--- src/rtl/uncache_mem_bridge.sv ---
// Bridges one uncached scalar LSU access onto a single 8-byte-aligned bus beat,
// with lane steering, read-data alignment, bus timeout and a sticky error flag.
module uncache_mem_bridge #(
  parameter int unsigned TIMEOUT_CYCLES = 256,
  parameter int unsigned CNT_W          = 9
) (
  input  logic        clk,
  input  logic        rst_n,
  input  logic        req_vld_i,
  output logic        req_rdy_o,
  input  logic        req_write_i,
  input  logic [2:0]  req_size_i,
  input  logic [63:0] req_addr_i,
  input  logic [63:0] req_wdata_i,
  output logic        resp_vld_o,
  input  logic        resp_rdy_i,
  output logic [63:0] resp_data_o,
  output logic        bus_req_vld_o,
  input  logic        bus_req_rdy_i,
  output logic        bus_we_o,
  output logic [63:0] bus_addr_o,
  output logic [63:0] bus_wdata_o,
  output logic [7:0]  bus_wstrb_o,
  input  logic        bus_rsp_vld_i,
  input  logic [63:0] bus_rsp_data_i,
  input  logic        bus_rsp_err_i,
  output logic        err_o,
  input  logic        err_clr_i
);

  typedef enum logic [1:0] {StIdle, StReq, StWait, StResp} state_e;

  state_e            state_q, state_d;
  logic              init_q;
  logic              we_q;
  logic [1:0]        size_q;
  logic [2:0]        off_q;
  logic [63:0]       addr_q, wdata_q;
  logic [7:0]        strb_q;
  logic [63:0]       rdata_q, rdata_d;
  logic              err_q, err_d, err_set;
  logic [CNT_W-1:0]  cnt_q, cnt_d;
  logic              accept, timeout;

  logic [2:0]        lo_mask, off_in;
  logic [7:0]        strb_base, strb_in;
  logic [63:0]       wmask, wdata_in;
  logic              misaligned;

  function automatic logic [63:0] size_mask(input logic [1:0] sz);
    unique case (sz)
      2'd0:    size_mask = 64'h0000_0000_0000_00FF;
      2'd1:    size_mask = 64'h0000_0000_0000_FFFF;
      2'd2:    size_mask = 64'h0000_0000_FFFF_FFFF;
      default: size_mask = 64'hFFFF_FFFF_FFFF_FFFF;
    endcase
  endfunction

  // Request decode: offset is the address rounded down to the access size.
  always_comb begin
    lo_mask   = 3'b000;
    strb_base = 8'h01;
    unique case (req_size_i[1:0])
      2'd0:    begin lo_mask = 3'b000; strb_base = 8'h01; end
      2'd1:    begin lo_mask = 3'b001; strb_base = 8'h03; end
      2'd2:    begin lo_mask = 3'b011; strb_base = 8'h0F; end
      default: begin lo_mask = 3'b111; strb_base = 8'hFF; end
    endcase
    wmask      = size_mask(req_size_i[1:0]);
    off_in     = req_addr_i[2:0] & ~lo_mask;
    misaligned = |(req_addr_i[2:0] & lo_mask);
    strb_in    = strb_base << off_in;
    wdata_in   = (req_wdata_i & wmask) << {off_in, 3'b000};
  end

  assign timeout = (cnt_q == CNT_W'(TIMEOUT_CYCLES - 1));

  always_comb begin
    state_d = state_q;
    cnt_d   = cnt_q;
    rdata_d = rdata_q;
    err_set = 1'b0;
    accept  = 1'b0;
    unique case (state_q)
      StIdle: begin
        if (req_vld_i && init_q) begin
          accept  = 1'b1;
          state_d = StReq;
          cnt_d   = '0;
          err_set = misaligned;
        end
      end
      StReq: begin
        cnt_d = cnt_q + 1'b1;
        if (bus_req_rdy_i) begin
          state_d = StWait;
        end else if (timeout) begin
          err_set = 1'b1;
          if (we_q) begin
            state_d = StIdle;
          end else begin
            state_d = StResp;
            rdata_d = '1;
          end
        end
      end
      StWait: begin
        cnt_d = cnt_q + 1'b1;
        if (bus_rsp_vld_i) begin
          err_set = bus_rsp_err_i;
          if (we_q) begin
            state_d = StIdle;
          end else begin
            state_d = StResp;
            rdata_d = (bus_rsp_data_i >> {off_q, 3'b000}) & size_mask(size_q);
          end
        end else if (timeout) begin
          err_set = 1'b1;
          if (we_q) begin
            state_d = StIdle;
          end else begin
            state_d = StResp;
            rdata_d = '1;
          end
        end
      end
      StResp: begin
        if (resp_rdy_i) state_d = StIdle;
      end
      default: state_d = StIdle;
    endcase
    err_d = err_set ? 1'b1 : (err_clr_i ? 1'b0 : err_q);
  end

  always_ff @(posedge clk or negedge rst_n) begin
    if (!rst_n) begin
      state_q <= StIdle;
      init_q  <= 1'b0;
      cnt_q   <= '0;
      rdata_q <= '0;
      err_q   <= 1'b0;
    end else begin
      state_q <= state_d;
      init_q  <= 1'b1;
      cnt_q   <= cnt_d;
      rdata_q <= rdata_d;
      err_q   <= err_d;
    end
  end

  always_ff @(posedge clk or negedge rst_n) begin
    if (!rst_n) begin
      we_q    <= 1'b0;
      size_q  <= 2'd0;
      off_q   <= 3'd0;
      addr_q  <= '0;
      wdata_q <= '0;
      strb_q  <= '0;
    end else if (accept) begin
      we_q    <= req_write_i;
      size_q  <= req_size_i[1:0];
      off_q   <= off_in;
      addr_q  <= {req_addr_i[63:3], 3'b000};
      wdata_q <= wdata_in;
      strb_q  <= strb_in;
    end
  end

  // init_q keeps req_rdy_o low while reset is asserted.
  assign req_rdy_o     = (state_q == StIdle) && init_q;
  assign bus_req_vld_o = (state_q == StReq);
  assign resp_vld_o    = (state_q == StResp);
  assign resp_data_o   = rdata_q;
  assign bus_we_o      = we_q;
  assign bus_addr_o    = addr_q;
  assign bus_wdata_o   = wdata_q;
  assign bus_wstrb_o   = strb_q;
  assign err_o         = err_q;

endmodule
--- config.mk ---
export PLATFORM = ihp-sg13g2
export DESIGN_NAME = uncache_mem_bridge
export DESIGN_NICKNAME = d
export VERILOG_FILES = /design/src/rtl/uncache_mem_bridge.sv
export SDC_FILE = /design/constraint.sdc
export NUM_CORES = 1
export LEC_CHECK = 0
export BUFFER_PORTS_ARGS = -buffer_cell sg13g2_buf_2
export CAP_MARGIN = 20
export CORE_ASPECT_RATIO = 1.4
export CORE_UTILIZATION = 45
export CTS_BUF_LIST = sg13g2_buf_16
export DETAILED_ROUTE_END_ITERATION = 12
export PLACE_DENSITY = 0.82
export SLEW_MARGIN = 20
export SYNTH_ARGS = -nofsm -noshare
export SYNTH_HDL_FRONTEND = slang
export SYNTH_SLANG_ARGS = --single-unit
--- constraint.sdc ---
create_clock -name clk -period 1.3 [get_ports clk]
set_input_delay 0.065 -clock clk [delete_from_list [all_inputs] [get_ports clk]]
set_output_delay 0.065 -clock clk [all_outputs]
set_load 0.005 [all_outputs]
# [Yosys cells after proc, flatten, opt, wreduce, memory -nomap -nowiden]
# Index checks and enable logic that the tools add are counted.
[op_classes] add_sub_neg=1 n_eq_ne=12 n_shift=3 n_mux=31 n_bitwise=5 reduce_logical=13
[op_table] cell="$mux 64" n=8
[op_table] cell="$pmux 64 s3" n=2
[op_table] cell="$and 64x64->64" n=2
[op_table] cell="$pmux 64 s2" n=1
[op_table] cell="$shl 64x6->64" n=1
[op_table] cell="$shr 64x6->64" n=1
[op_table] cell="$pmux 8 s3" n=1
[op_table] cell="$pmux 9 s2" n=1
[op_table] cell="$mux 2" n=6
[op_table] cell="$add 9x1->9 const B" n=1
[op_table] cell="$eq 9x8->1 const B" n=1
[op_table] cell="$mux 9" n=1
[op_table] cell="$pmux 3 s3" n=1
[op_table] cell="$eq 2x2->1 const B" n=4
[op_table] cell="$mux 1" n=8
[op_table] cell="$pmux 2 s4" n=1
[op_table] cell="$shl 8x3->8" n=1
[op_table] cell="$and 3x3->3" n=2
[op_table] cell="$eq 2x1->1 const B" n=3
[op_table] cell="$logic_not 2->1" n=3
[op_table] cell="$reduce_bool 2->1" n=3
[op_table] cell="$ne 2x2->1 const B" n=2
[op_table] cell="$reduce_and 2->1" n=2
[op_table] cell="$ne 3x3->1 const B" n=1
[op_table] cell="other kinds (7)" n=8
[totals] ff_bits=216 output_inout_bits=205

# [Logic depth before layout (Yosys ltp)]
# Gate-level depths: netlist of the first run.
[logic_depth] word_depth=9 depth_mapped=9 mapped_depth_nobuf=6

# [Worst setup path before layout of the first run]
# OpenSTA, ideal clock, no wires.
[synth_timing] kind="flip-flop to flip-flop" start="register cnt_q[0]" end="register rdata_q[48], in the netlist resp_data_o[48]" setup_time_ps=128 t_arrival_ps=989 t_required_ps=1172 setup_slack_ps=182 path_stages_with_launch=10 n_path_buf=4 synth_period_minus_slack_ps=1118 cell_sequence="dfrbpq_1 -> buf_8 -> nand3_1 -> buf_4 -> nor3_2 -> nand3_1 -> and2_1 -> buf_8 -> buf_16 -> a22oi_1"
[synth_between] elab_chain_len=4 word_cells_on_any_way=5
[synth_rtl] item="start: declaration" line_no="42" rtl="logic [CNT_W-1:0] cnt_q, cnt_d;"
[synth_rtl] item="start signal: assignment" line_no="145" rtl="cnt_q <= cnt_d;"
[synth_rtl] item="$eq 9x8->1 (*)" line_no="76" rtl="assign timeout = (cnt_q == CNT_W'(TIMEOUT_CYCLES - 1));"
[synth_rtl] item="$mux 64 (*)"
[synth_rtl] item="$mux 64 (on tied branches)"
[synth_rtl] item="$pmux 64 s2 (*)"
[synth_rtl] item="end signal: assignment" line_no="146" rtl="rdata_q <= rdata_d;"
[synth_rtl] item="end: declaration" line_no="40" rtl="logic [63:0] rdata_q, rdata_d;"
# Every way passes the cells marked *; elsewhere a longest branch is shown, timed or not. The select of a mux whose other input is x is not followed.
# A chain may end at the register's enable or synchronous reset.

# [Final worst setup path of the first run]
[layout_timing] start="register state_q[0]" end="register wdata_q[51], in the netlist bus_wdata_o[51]"
[layout_between] elab_chain_len=2
[layout_rtl] item="start: declaration" line_no="33" rtl="state_e state_q, state_d;"
[layout_rtl] item="start signal: assignment" line_no="137" rtl="state_q <= StIdle;"
[layout_rtl] item="start signal: assignment" line_no="143" rtl="state_q <= state_d;"
[layout_rtl] item="$logic_not 2->1" line_no="84" rtl="unique case (state_q)"
[layout_rtl] item="$mux 1" line_no="84"
[layout_rtl] item="end signal: assignment" line_no="164" rtl="wdata_q <= wdata_in;"
[layout_rtl] item="end: declaration" line_no="38" rtl="logic [63:0] addr_q, wdata_q;"
# No other way between the ends.

==> results of run 1 <==
sequential cells by signal, indices dropped and copies added (netlist names), 2 cells and up:
signal / flops
size_q: 2
off_q: 3
resp_data_o: 64
bus_addr_o: 61
state_q: 2
bus_wstrb_o: 8
bus_wdata_o: 64
cnt_q: 9
routing by layer:
metal | global-route usage | vias up | share of wire
Metal4 | 0.0116 | 10 | 0.077
Metal1 | - | 5313 | -
Metal5 | 0 | - | 0.00087
Metal2 | 0.328 | 5292 | 0.52
Metal3 | 0.176 | 626 | 0.40
worst max path at each step:
stage	cells past startpoint	start	endpoint
after floorplan	9	cnt_q[0]$_DFFE_PN0P_	resp_data_o[48]$_DFFE_PN0P_
after global placement	6	state_q[0]$_DFFE_PN0P_	bus_addr_o[10]$_DFFE_PN0P_
after detailed placement	7	state_q[0]$_DFFE_PN0P_	bus_wdata_o[63]$_DFFE_PN0P_
after CTS	6	cnt_q[0]$_DFFE_PN0P_	resp_data_o[57]$_DFFE_PN0P_
after global routing	6	state_q[1]$_DFFE_PN0P_	cnt_q[2]$_DFFE_PN0P_
final	7	state_q[0]$_DFFE_PN0P_	bus_wdata_o[51]$_DFFE_PN0P_
synth_stat cells, drive strengths merged, types with 5 or more instances:
cell type and instances:
a21oi 59, a22oi 108, and2 17, and3 5, and4 7, buf 99, dfrbpq 216, inv 72
mux2 120, mux4 6, nand2 141, nand2b 32, nand3 42, nor2 35, nor2b 9, nor3 8
o21ai 116, or2 28
cells by family after synthesis:
logic type             count (synthesis)
other                                  2
muxes                                126
and+or+nand+nor                      330
AOI/OAI and AO/OA                    288
buffers and inverters                171
DFF                                  216
where the power goes:
group | internal (mW) | switching, mW | total (mW)
clock | 3.69 | 1.95 | 5.65
combinational | 4.33 | 4.16 | 8.50
sequential | 13.1 | 1.23 | 14.4
worst register-to-register path, stage delays in order, from the launching register on:
cell      delay [ps]
dfrbpq_1         220
or2_2            190
or2_2            190
buf_8            100
buf_2            100
buf_1            120
a21oi_1          110
a22oi_1           90
area by class of cell:
cell class	count	area [µm²]
tie	4	29.0
fill	2124	16700
timing repair buffer	665	6460
clock buffer	33	1500
multi-input combinational	744	8050
inverter	72	397
sequential	216	10600
repair_timing:
item                                   in CTS  in global routing
setup endpoints to repair                   0                 80
resized for setup                           0                 18
hold buffers                               59                  0
endpoints found under the hold margin      59                  0
setup buffers                               0                  3
==> flow_metrics.env, run 1 <==
export IMPL_status="finished clean"
export IMPL_dp_cells=1639
export IMPL_num_tap_cells=0
export IMPL_min_from="req_addr_i[35]"
export IMPL_cp_required_ps=1410
export IMPL_crit_family="simple AND/OR/NAND/NOR gates"
export IMPL_reg2reg_setup_slack_ps=50
export IMPL_yosys_cell_types_count=35
export IMPL_arrival_ps=1360
export IMPL_grt_pass1_vias=11200
export IMPL_cpMostUsedCell="or2_2"
export IMPL_synth_compound_area_frac=0.140
export IMPL_synth_top_area_cell="dfrbpq_1"
export IMPL_drtIter0Drc=1122
export IMPL_wl_per_cell_um=34.4
export IMPL_core_area_um2=43800
export IMPL_drc_errors=0
export IMPL_dp_slack_ps=21.8
export IMPL_netlist_top_cells_area="dfrbpq_1 (53%), mux2_1 (11%), a22oi_1 (5.8%)"
export IMPL_cts_buffers_inserted=32
export IMPL_globalRouteOverflowTotal=0
export IMPL_crit_path_start_kind="flop"
export IMPL_die_y_um=285
export IMPL_insertedDiodeCount=0
export IMPL_layout_commonest_cell="buf_2"
export IMPL_crit_buf_inv=3
export IMPL_netlist_area_um2=20100
export IMPL_cpPeakStageDelay_ps=220
export IMPL_p_total_mw=28.5
export IMPL_min_path_cells=2
export IMPL_tightest_slew_ps=273
export IMPL_syn_inst=1133
export IMPL_metal3_length_mm=24.1
export IMPL_root_buffer="buf_16"
export IMPL_finalCriticalPeriod_ps=1250
export IMPL_dr_pass1_iters=4
export IMPL_cts_htree_levels=2
export IMPL_finClkSkew_ps=8.23
export IMPL_final_setup_viol_count=0
export IMPL_place_congestion=0.591
export IMPL_cts_tree="done"
export IMPL_critPathMaxFanout=8
export IMPL_drv_fanout=0
export IMPL_final_cell_mix="buf_2 (448), dfrbpq_1 (215), nand2_1 (139)"
export IMPL_synth_ff_type="dfrbpq_1"
export IMPL_setup_tns_ps=0
export IMPL_cts_sinks=216
export IMPL_slew_headroom=0.891
export IMPL_synth_seq_cells=216
export IMPL_r2r_end="bus_wdata_o[51]$_DFFE_PN0P_"
export IMPL_core_rowCount=65
export IMPL_placedInstanceArea_um2=24500
export IMPL_reg2reg_depth=7
export IMPL_global_route_usage_total=0.125
export IMPL_initial_core_util=0.460
export IMPL_clock_path_buffers=3
export IMPL_synth_simple_area_share=0.139
export IMPL_antenna_found_initial=0
export IMPL_holdCritPathClass="in2reg"
export IMPL_place_hpwl_mm=47.4
export IMPL_postLayoutCoreUtil=0.617
export IMPL_grt_max_degree=9
export IMPL_detail_route_antenna_nets=0
export IMPL_cellPowerDensity_nw_per_um2=1060
export IMPL_whs_endpoint="bus_addr_o[35]$_DFFE_PN0P_"
export IMPL_design_area_um2=27000
export IMPL_ys_seq_area_frac=0.526
export IMPL_vias=11200
export IMPL_p_leak_nw=1280
export IMPL_slew_violations=0
export IMPL_yosysWarningCount=1
export IMPL_die_area_um2=61000
export IMPL_vias_per_cell=6.48
export IMPL_synth_xor_area_share=0
export IMPL_routed_wl_mm=59.6
export IMPL_fmax_ghz=0.802
export IMPL_synth_top_cell_area_share=0.526
export IMPL_synthMuxAreaShare=0.120
export IMPL_endpoint_kind="flop"
export IMPL_design_portCount=409
export IMPL_ir_drop_mv=34.4
export IMPL_die_x_um=214
export IMPL_path_clk_slew_ps=20
export IMPL_hold_slack_ps=25.5
export IMPL_critPathSlowestCell="dfrbpq_1"
export IMPL_synth_comb_area_leader="compound AO/OA/AOI/OAI gates"
export IMPL_port_buffers=404
export IMPL_avgSynthCellArea_um2=17.8
export IMPL_syn_to_final_growth_pct=34.2
export IMPL_hold_violations=0
export IMPL_cap_violations=0
export IMPL_fin_ws_ps=52.6
export IMPL_fin_crit_sh=0.960
export IMPL_worstSetupPathType="reg2reg"
export IMPL_crit_chain="or2_2 -> or2_2 -> buf_8 -> buf_2 -> buf_1 -> a21oi_1 -> a22oi_1"
export IMPL_metal4_wirelength_mm=4.57
export IMPL_fin_cells=1734
export IMPL_r2r_start="state_q[0]$_DFFE_PN0P_"
export IMPL_drive_gt1_frac=0.302
export IMPL_wl_metal2_mm=30.9
export IMPL_worst_skew_pair_late_latency_ps=250
export IMPL_grt_pass1_wl_mm=85.8
export IMPL_final_nets=1939
(Power assumes the default switching activity.)
==> inputs of run 2 (changes only) <==
--- a/config.mk
+++ b/config.mk
@@ -7,11 +7,14 @@
 export LEC_CHECK = 0
 export BUFFER_PORTS_ARGS = -buffer_cell sg13g2_buf_2
 export CAP_MARGIN = 20
+export CELL_PAD_IN_SITES_DETAIL_PLACEMENT = 1
+export CELL_PAD_IN_SITES_GLOBAL_PLACEMENT = 2
 export CORE_ASPECT_RATIO = 1.4
-export CORE_UTILIZATION = 45
+export CORE_UTILIZATION = 30
 export CTS_BUF_LIST = sg13g2_buf_16
 export DETAILED_ROUTE_END_ITERATION = 12
-export PLACE_DENSITY = 0.82
+export GPL_TIMING_DRIVEN = 0
+export PLACE_DENSITY = 0.84
 export SLEW_MARGIN = 20
 export SYNTH_ARGS = -nofsm -noshare
 export SYNTH_HDL_FRONTEND = slang
==> run 2 against run 1 <==
Effect of this change:
- the run now ends with setup timing unresolved
- clock-buffer cell count did not move
- flip-flop and latch count is the same
- die area rose by 42%
- non-clock buffer count grew 56
- clock skew up 2.0 ps
- clock power rose by 2%
- utilization fell by 18 points
- critical path depth grew 2
- sequential power about the same
- via count rose by 2.9%
- critical path type is now in2reg
- largest power group unchanged
==> flow_metrics.env, run 2 (same netlist as run 1, synthesis figures left out) <==
export IMPL_fin_crit_sh=1.01
export IMPL_min_from="req_wdata_i[61]"
export IMPL_insertedDiodeCount=0
export IMPL_slew_violations=0
export IMPL_hold_slack_ps=27.8
export IMPL_vias=11600
export IMPL_cts_buffers_inserted=32
export IMPL_setup_tns_ps=-8.40
export IMPL_combPwrFrac=0.336
export IMPL_multi_input_area_um2=8140
export IMPL_fin_ws_ps=-8.40
export IMPL_slew_headroom=0.845
export IMPL_place_congestion=0.582
export IMPL_min_path_cells=3
export IMPL_finClkSkew_ps=10.3
export IMPL_reg2reg_depth=6
export IMPL_p_int_mw=22.0
export IMPL_grt_pass1_wl_mm=106
export IMPL_reg2reg_setup_slack_ps=10
export IMPL_cts_htree_levels=2
export IMPL_holdCritPathClass="in2reg"
export IMPL_grt_pass1_vias=12100
export IMPL_clkPwrFrac=0.191
export IMPL_tightest_slew_ps=388
export IMPL_die_x_um=254
export IMPL_global_route_usage_total=0.111
export IMPL_syn_to_final_growth_pct=43.1
export IMPL_grt_max_degree=9
export IMPL_hold_violations=0
export IMPL_switching_share=0.267
export IMPL_critPathSlowestCell="o21ai_1"
export IMPL_core_area_um2=66000
export IMPL_cts_sinks=216
export IMPL_final_setup_viol_count=1
export IMPL_num_tap_cells=0
export IMPL_dp_slack_ps=-804
export IMPL_drive_gt1_frac=0.345
export IMPL_worst_skew_pair_late_latency_ps=260
export IMPL_endpoint_kind="flop"
export IMPL_ir_drop_mv=15.3
export IMPL_final_nets=1995
export IMPL_drc_errors=0
export IMPL_r2r_end="resp_data_o[37]$_DFFE_PN0P_"
export IMPL_root_buffer="buf_16"
export IMPL_arrival_ps=1420
export IMPL_whs_endpoint="bus_wdata_o[61]$_DFFE_PN0P_"
export IMPL_port_buffers=399
export IMPL_die_y_um=341
export IMPL_p_leak_nw=2410
export IMPL_routed_wl_mm=75.1
export IMPL_place_hpwl_mm=60.1
export IMPL_layout_commonest_cell="buf_2"
export IMPL_dr_pass1_iters=5
export IMPL_cts_tree="done"
export IMPL_final_cell_mix="buf_2 (455), dfrbpq_1 (212), nand2_1 (134)"
export IMPL_cp_required_ps=1410
export IMPL_design_portCount=409
export IMPL_die_area_um2=86700
export IMPL_status="finished, violations left"
export IMPL_seqPwrFrac=0.473
export IMPL_crit_chain="buf_8 -> buf_2 -> or2_1 -> buf_2 -> buf_1 -> o21ai_1 -> a22oi_1 -> or2_1 -> a22oi_1"
export IMPL_rsz0062_at_grt="true"
export IMPL_vias_per_cell=6.46
export IMPL_clock_path_buffers=3
export IMPL_power_switching_mw=8.04
export IMPL_drtIter0Drc=861
export IMPL_seq_area_um2=10600
export IMPL_core_rowCount=80
export IMPL_n_fill_cell=4468
export IMPL_initial_core_util=0.305
export IMPL_r2r_start="off_q[0]$_DFFE_PN0P_"
export IMPL_path_clk_slew_ps=30
export IMPL_detail_route_antenna_nets=0
export IMPL_finalCriticalPeriod_ps=1310
export IMPL_wl_per_cell_um=42.0
export IMPL_crit_path_start_kind="input pin"
export IMPL_worstSetupPathType="in2reg"
export IMPL_cellPowerDensity_nw_per_um2=1040
export IMPL_cap_violations=0
export IMPL_cpPeakStageDelay_ps=360
export IMPL_critPathMaxFanout=8
export IMPL_fmax_ghz=0.764
export IMPL_globalRouteOverflowTotal=0
export IMPL_antenna_found_initial=0
export IMPL_violations="setup timing"
export IMPL_drv_fanout=0
-- run 2: metal layers --
metal	wire length, µm	GRT usage	vias to the layer above
Metal5	100	0	-
Metal3	32100	0.165	422
Metal1	-	-	5423
Metal4	3830	0.00584	9
Metal2	39100	0.285	5715
-- run 2: power groups by stage --
stage                     clock network [mW]  registers [mW]  logic (mW)
after detailed placement                   0            14.2        8.96
after floorplan                            0            14.0        4.27
after CTS                               5.77            14.2        9.76
after global placement                     0            14.2        8.43
after global routing                    6.04            14.5        10.9
final                                   5.74            14.2        10.1
-- run 2: cell type report --
type	count	share of cell area
Multi-Input combinational cell	744	0.283
Clock buffer	33	0.0520
Sequential cell	216	0.368
Timing Repair Buffer	631	0.240
Inverter	72	0.0140
Tie cell	4	0.00101
Buffer	90	0.0427
-- run 2: worst max path at each step --
stage	from	slack, ps	cells past startpoint	endpoint
2_1_floorplan	cnt_q[0]$_DFFE_PN0P_	180	9	resp_data_o[48]$_DFFE_PN0P_
5_1_grt	cnt_q[0]$_DFFE_PN0P_	-50	9	resp_data_o[50]$_DFFE_PN0P_
3_5_place_dp	state_q[1]$_DFFE_PN0P_	-800	13	bus_wdata_o[22]$_DFFE_PN0P_
3_3_place_gp	rst_n	-1790	1	bus_addr_o[3]$_DFFE_PN0P_
6_report	req_size_i[1]	-8	9	bus_wdata_o[57]$_DFFE_PN0P_
4_1_cts	state_q[1]$_DFFE_PN0P_	-5	12	bus_wdata_o[22]$_DFFE_PN0P_
-- run 2: critical path: cells and delay by family --
family                 cells  cell delay [ps]
AOI/OAI and AO/OA          3              680
buffers and inverters      4              390
and+or+nand+nor            2              270
-- run 2: what timing repair did --
item	in CTS	in global routing
gates resized for setup	152	80
endpoints found under the hold margin	75	1
pin swaps	14	33
hold buffers	75	1
setup buffers	22	19
endpoints found under the setup margin	224	190
-- run 2: through the flow --
stage	instances	instance area [µm²]	utilization	power [mW]
3_3_place_gp	1534	23800	0.360	22.6
5_1_grt	1790	28800	0.436	31.4
3_5_place_dp	1650	24600	0.373	23.1
4_1_cts	1778	28300	0.428	29.7
6_report	1790	28800	0.436	30.1
2_1_floorplan	1135	20100	-	18.3
==> inputs of run 3 (changes only) <==
--- a/config.mk
+++ b/config.mk
@@ -14,7 +14,7 @@
 export CTS_BUF_LIST = sg13g2_buf_16
 export DETAILED_ROUTE_END_ITERATION = 12
 export GPL_TIMING_DRIVEN = 0
-export PLACE_DENSITY = 0.84
+export PLACE_DENSITY_LB_ADDON = 0.1
 export SLEW_MARGIN = 20
 export SYNTH_ARGS = -nofsm -noshare
 export SYNTH_HDL_FRONTEND = slang
==> run 3 against run 2 <==
Effect of this change:
- the run now ends clean
- clock power grew 0.9%
- first-iteration DRC count decreased by 14%
- fmax grew 2.7%
- worst hold slack gained 7.8 ps
- via count is 2.8% lower
- routed wire length is 0.34% lower
- non-clock buffer count is 28 higher
- highest routed layer unchanged
- utilization up 0.45 points
- sequential power barely moved
==> flow_metrics.env, run 3 (same netlist as run 1, synthesis figures left out) <==
export IMPL_insertedDiodeCount=0
export IMPL_drtIter0Drc=743
export IMPL_critPathMaxFanout=8
export IMPL_hold_slack_ps=35.6
export IMPL_drv_fanout=0
export IMPL_grt_pass1_vias=12100
export IMPL_core_rowCount=80
export IMPL_routed_wl_mm=74.9
export IMPL_ir_drop_mv=11.0
export IMPL_fin_crit_sh=0.980
export IMPL_slew_headroom=0.872
export IMPL_arrival_ps=1410
export IMPL_final_cell_mix="buf_2 (458), dfrbpq_1 (211), nand2_1 (136)"
export IMPL_root_buffer="buf_16"
export IMPL_syn_to_final_growth_pct=44.6
export IMPL_cap_violations=0
export IMPL_p_total_mw=30.2
export IMPL_metal4_wirelength_mm=2.54
export IMPL_die_area_um2=86700
export IMPL_worst_skew_pair_late_latency_ps=270
export IMPL_drc_errors=0
export IMPL_vias_per_cell=6.18
export IMPL_metal3_length_mm=31.1
export IMPL_busiest_layer="Metal2"
export IMPL_multi_input_area_um2=8140
export IMPL_die_y_um=341
export IMPL_cpPeakStageDelay_ps=230
export IMPL_slew_violations=0
export IMPL_holdCritPathClass="in2reg"
export IMPL_reg2reg_setup_slack_ps=30
export IMPL_globalRouteOverflowTotal=0
export IMPL_place_congestion=0.582
export IMPL_crit_path_start_kind="flop"
export IMPL_startpoint="off_q[0]$_DFFE_PN0P_"
export IMPL_vias=11200
export IMPL_grt_max_degree=9
export IMPL_critPathSlowestCell="mux4_1"
export IMPL_core_area_um2=66000
export IMPL_wl_metal2_mm=41.2
export IMPL_worstSetupPathType="reg2reg"
export IMPL_layout_commonest_cell="buf_2"
export IMPL_grt_use_metal3=0.162
export IMPL_crit_buf_inv=3
export IMPL_port_buffers=399
export IMPL_cts_htree_levels=2
export IMPL_final_nets=2023
export IMPL_antenna_found_initial=0
export IMPL_dp_cells=1650
export IMPL_groute_layer_metal4_usage=0.00444
export IMPL_die_x_um=254
export IMPL_hold_violations=0
export IMPL_tightest_slew_ps=321
export IMPL_grt_pass1_wl_mm=104
export IMPL_drive_gt1_frac=0.345
export IMPL_num_tap_cells=0
export IMPL_seq_area_um2=10600
export IMPL_fin_cells=1818
export IMPL_cts_buffers_inserted=32
export IMPL_endpoint_kind="flop"
export IMPL_min_path_cells=3
export IMPL_wl_per_cell_um=41.2
export IMPL_cts_sinks=216
export IMPL_clock_path_buffers=3
export IMPL_fmax_ghz=0.785
export IMPL_r2r_start="off_q[0]$_DFFE_PN0P_"
export IMPL_r2r_end="resp_data_o[23]$_DFFE_PN0P_"
export IMPL_place_hpwl_mm=60.5
export IMPL_rsz0062_at_grt="true"
export IMPL_global_route_usage_total=0.110
export IMPL_path_clk_slew_ps=30
export IMPL_crit_family="buffers and inverters"
export IMPL_n_fill_cell=4453
export IMPL_design_portCount=409
export IMPL_finClkSkew_ps=15.1
export IMPL_crit_chain="buf_4 -> buf_4 -> buf_8 -> mux4_1 -> a22oi_1 -> nand2b_1 -> nand3_1"
export IMPL_status="finished clean"
export IMPL_reg2reg_depth=7
export IMPL_whs_endpoint="bus_wdata_o[0]$_DFFE_PN0P_"
export IMPL_cp_required_ps=1440
export IMPL_initial_core_util=0.305
export IMPL_cts_tree="done"
export IMPL_cellPowerDensity_nw_per_um2=1040
export IMPL_finalCriticalPeriod_ps=1270
export IMPL_p_leak_nw=2400
export IMPL_grt_use_metal2=0.289
export IMPL_min_from="req_wdata_i[0]"
export IMPL_dr_pass1_iters=4
export IMPL_final_setup_viol_count=0
export IMPL_detail_route_antenna_nets=0
export IMPL_cpMostUsedCell="buf_4"
[run 3: where the power goes]
part	total, mW	internal [mW]	switching, mW
Sequential	14.2	13.1	1.04
Clock	5.79	3.69	2.10
Combinational	10.3	5.37	4.89
Total	30.2	22.2	8.02
[run 3: metrics by stage]
step / utilization / setup WS (ps) / cell area [µm²] / setup TNS [ps]
2_1_floorplan: - / 182 / 20100 / 0
6_report: 0.441 / 25.6 / 29100 / 0
3_3_place_gp: 0.360 / -1950 / 23800 / -396830
5_1_grt: 0.441 / -9.74 / 29100 / -34.4
3_5_place_dp: 0.373 / -800 / 24600 / -103660
4_1_cts: 0.431 / 0.724 / 28500 / 0
[run 3: worst max path at each step]
| stage | endpoint | slack, ps | depth (start not counted) |
|---|---|---|---|
| 6_report | resp_data_o[23]$_DFFE_PN0P_ | 30 | 7 |
| 5_1_grt | resp_data_o[46]$_DFFE_PN0P_ | -10 | 8 |
| 4_1_cts | resp_data_o[7]$_DFFE_PN0P_ | 0.7 | 9 |
| 3_5_place_dp | bus_wdata_o[23]$_DFFE_PN0P_ | -800 | 13 |
| 3_3_place_gp | bus_addr_o[51]$_DFFE_PN0P_ | -1950 | 1 |
| 2_1_floorplan | resp_data_o[48]$_DFFE_PN0P_ | 180 | 9 |
[run 3: worst register-to-register path, stage by stage, from the launching register on]
cell and delay (ps):
dfrbpq_1 170, buf_4 110, buf_4 120, buf_8 110
mux4_1 230, a22oi_1 210, nand2b_1 140, nand3_1 60
[run 3: layout make-up]
class                           instances  share of cell area
Sequential cell                       216               0.364
Tie cell                                4            0.000998
Clock buffer                           33              0.0514
Multi-Input combinational cell        744               0.280
Inverter                               72              0.0138
Buffer                                 88              0.0403
Timing Repair Buffer                  661               0.250
[run 3: what timing repair did]
item,CTS,global route
hold buffers,90,0
gates resized for setup,142,86
setup buffers,31,27
endpoints found under the hold margin,90,0
pin swaps,14,23
setup endpoints to repair,222,174
[run 3: routing by layer]
metal | up-vias | share of wire
Metal5 | - | 0.00036
Metal4 | 3 | 0.034
Metal3 | 228 | 0.42
Metal2 | 5532 | 0.55
Metal1 | 5479 | -
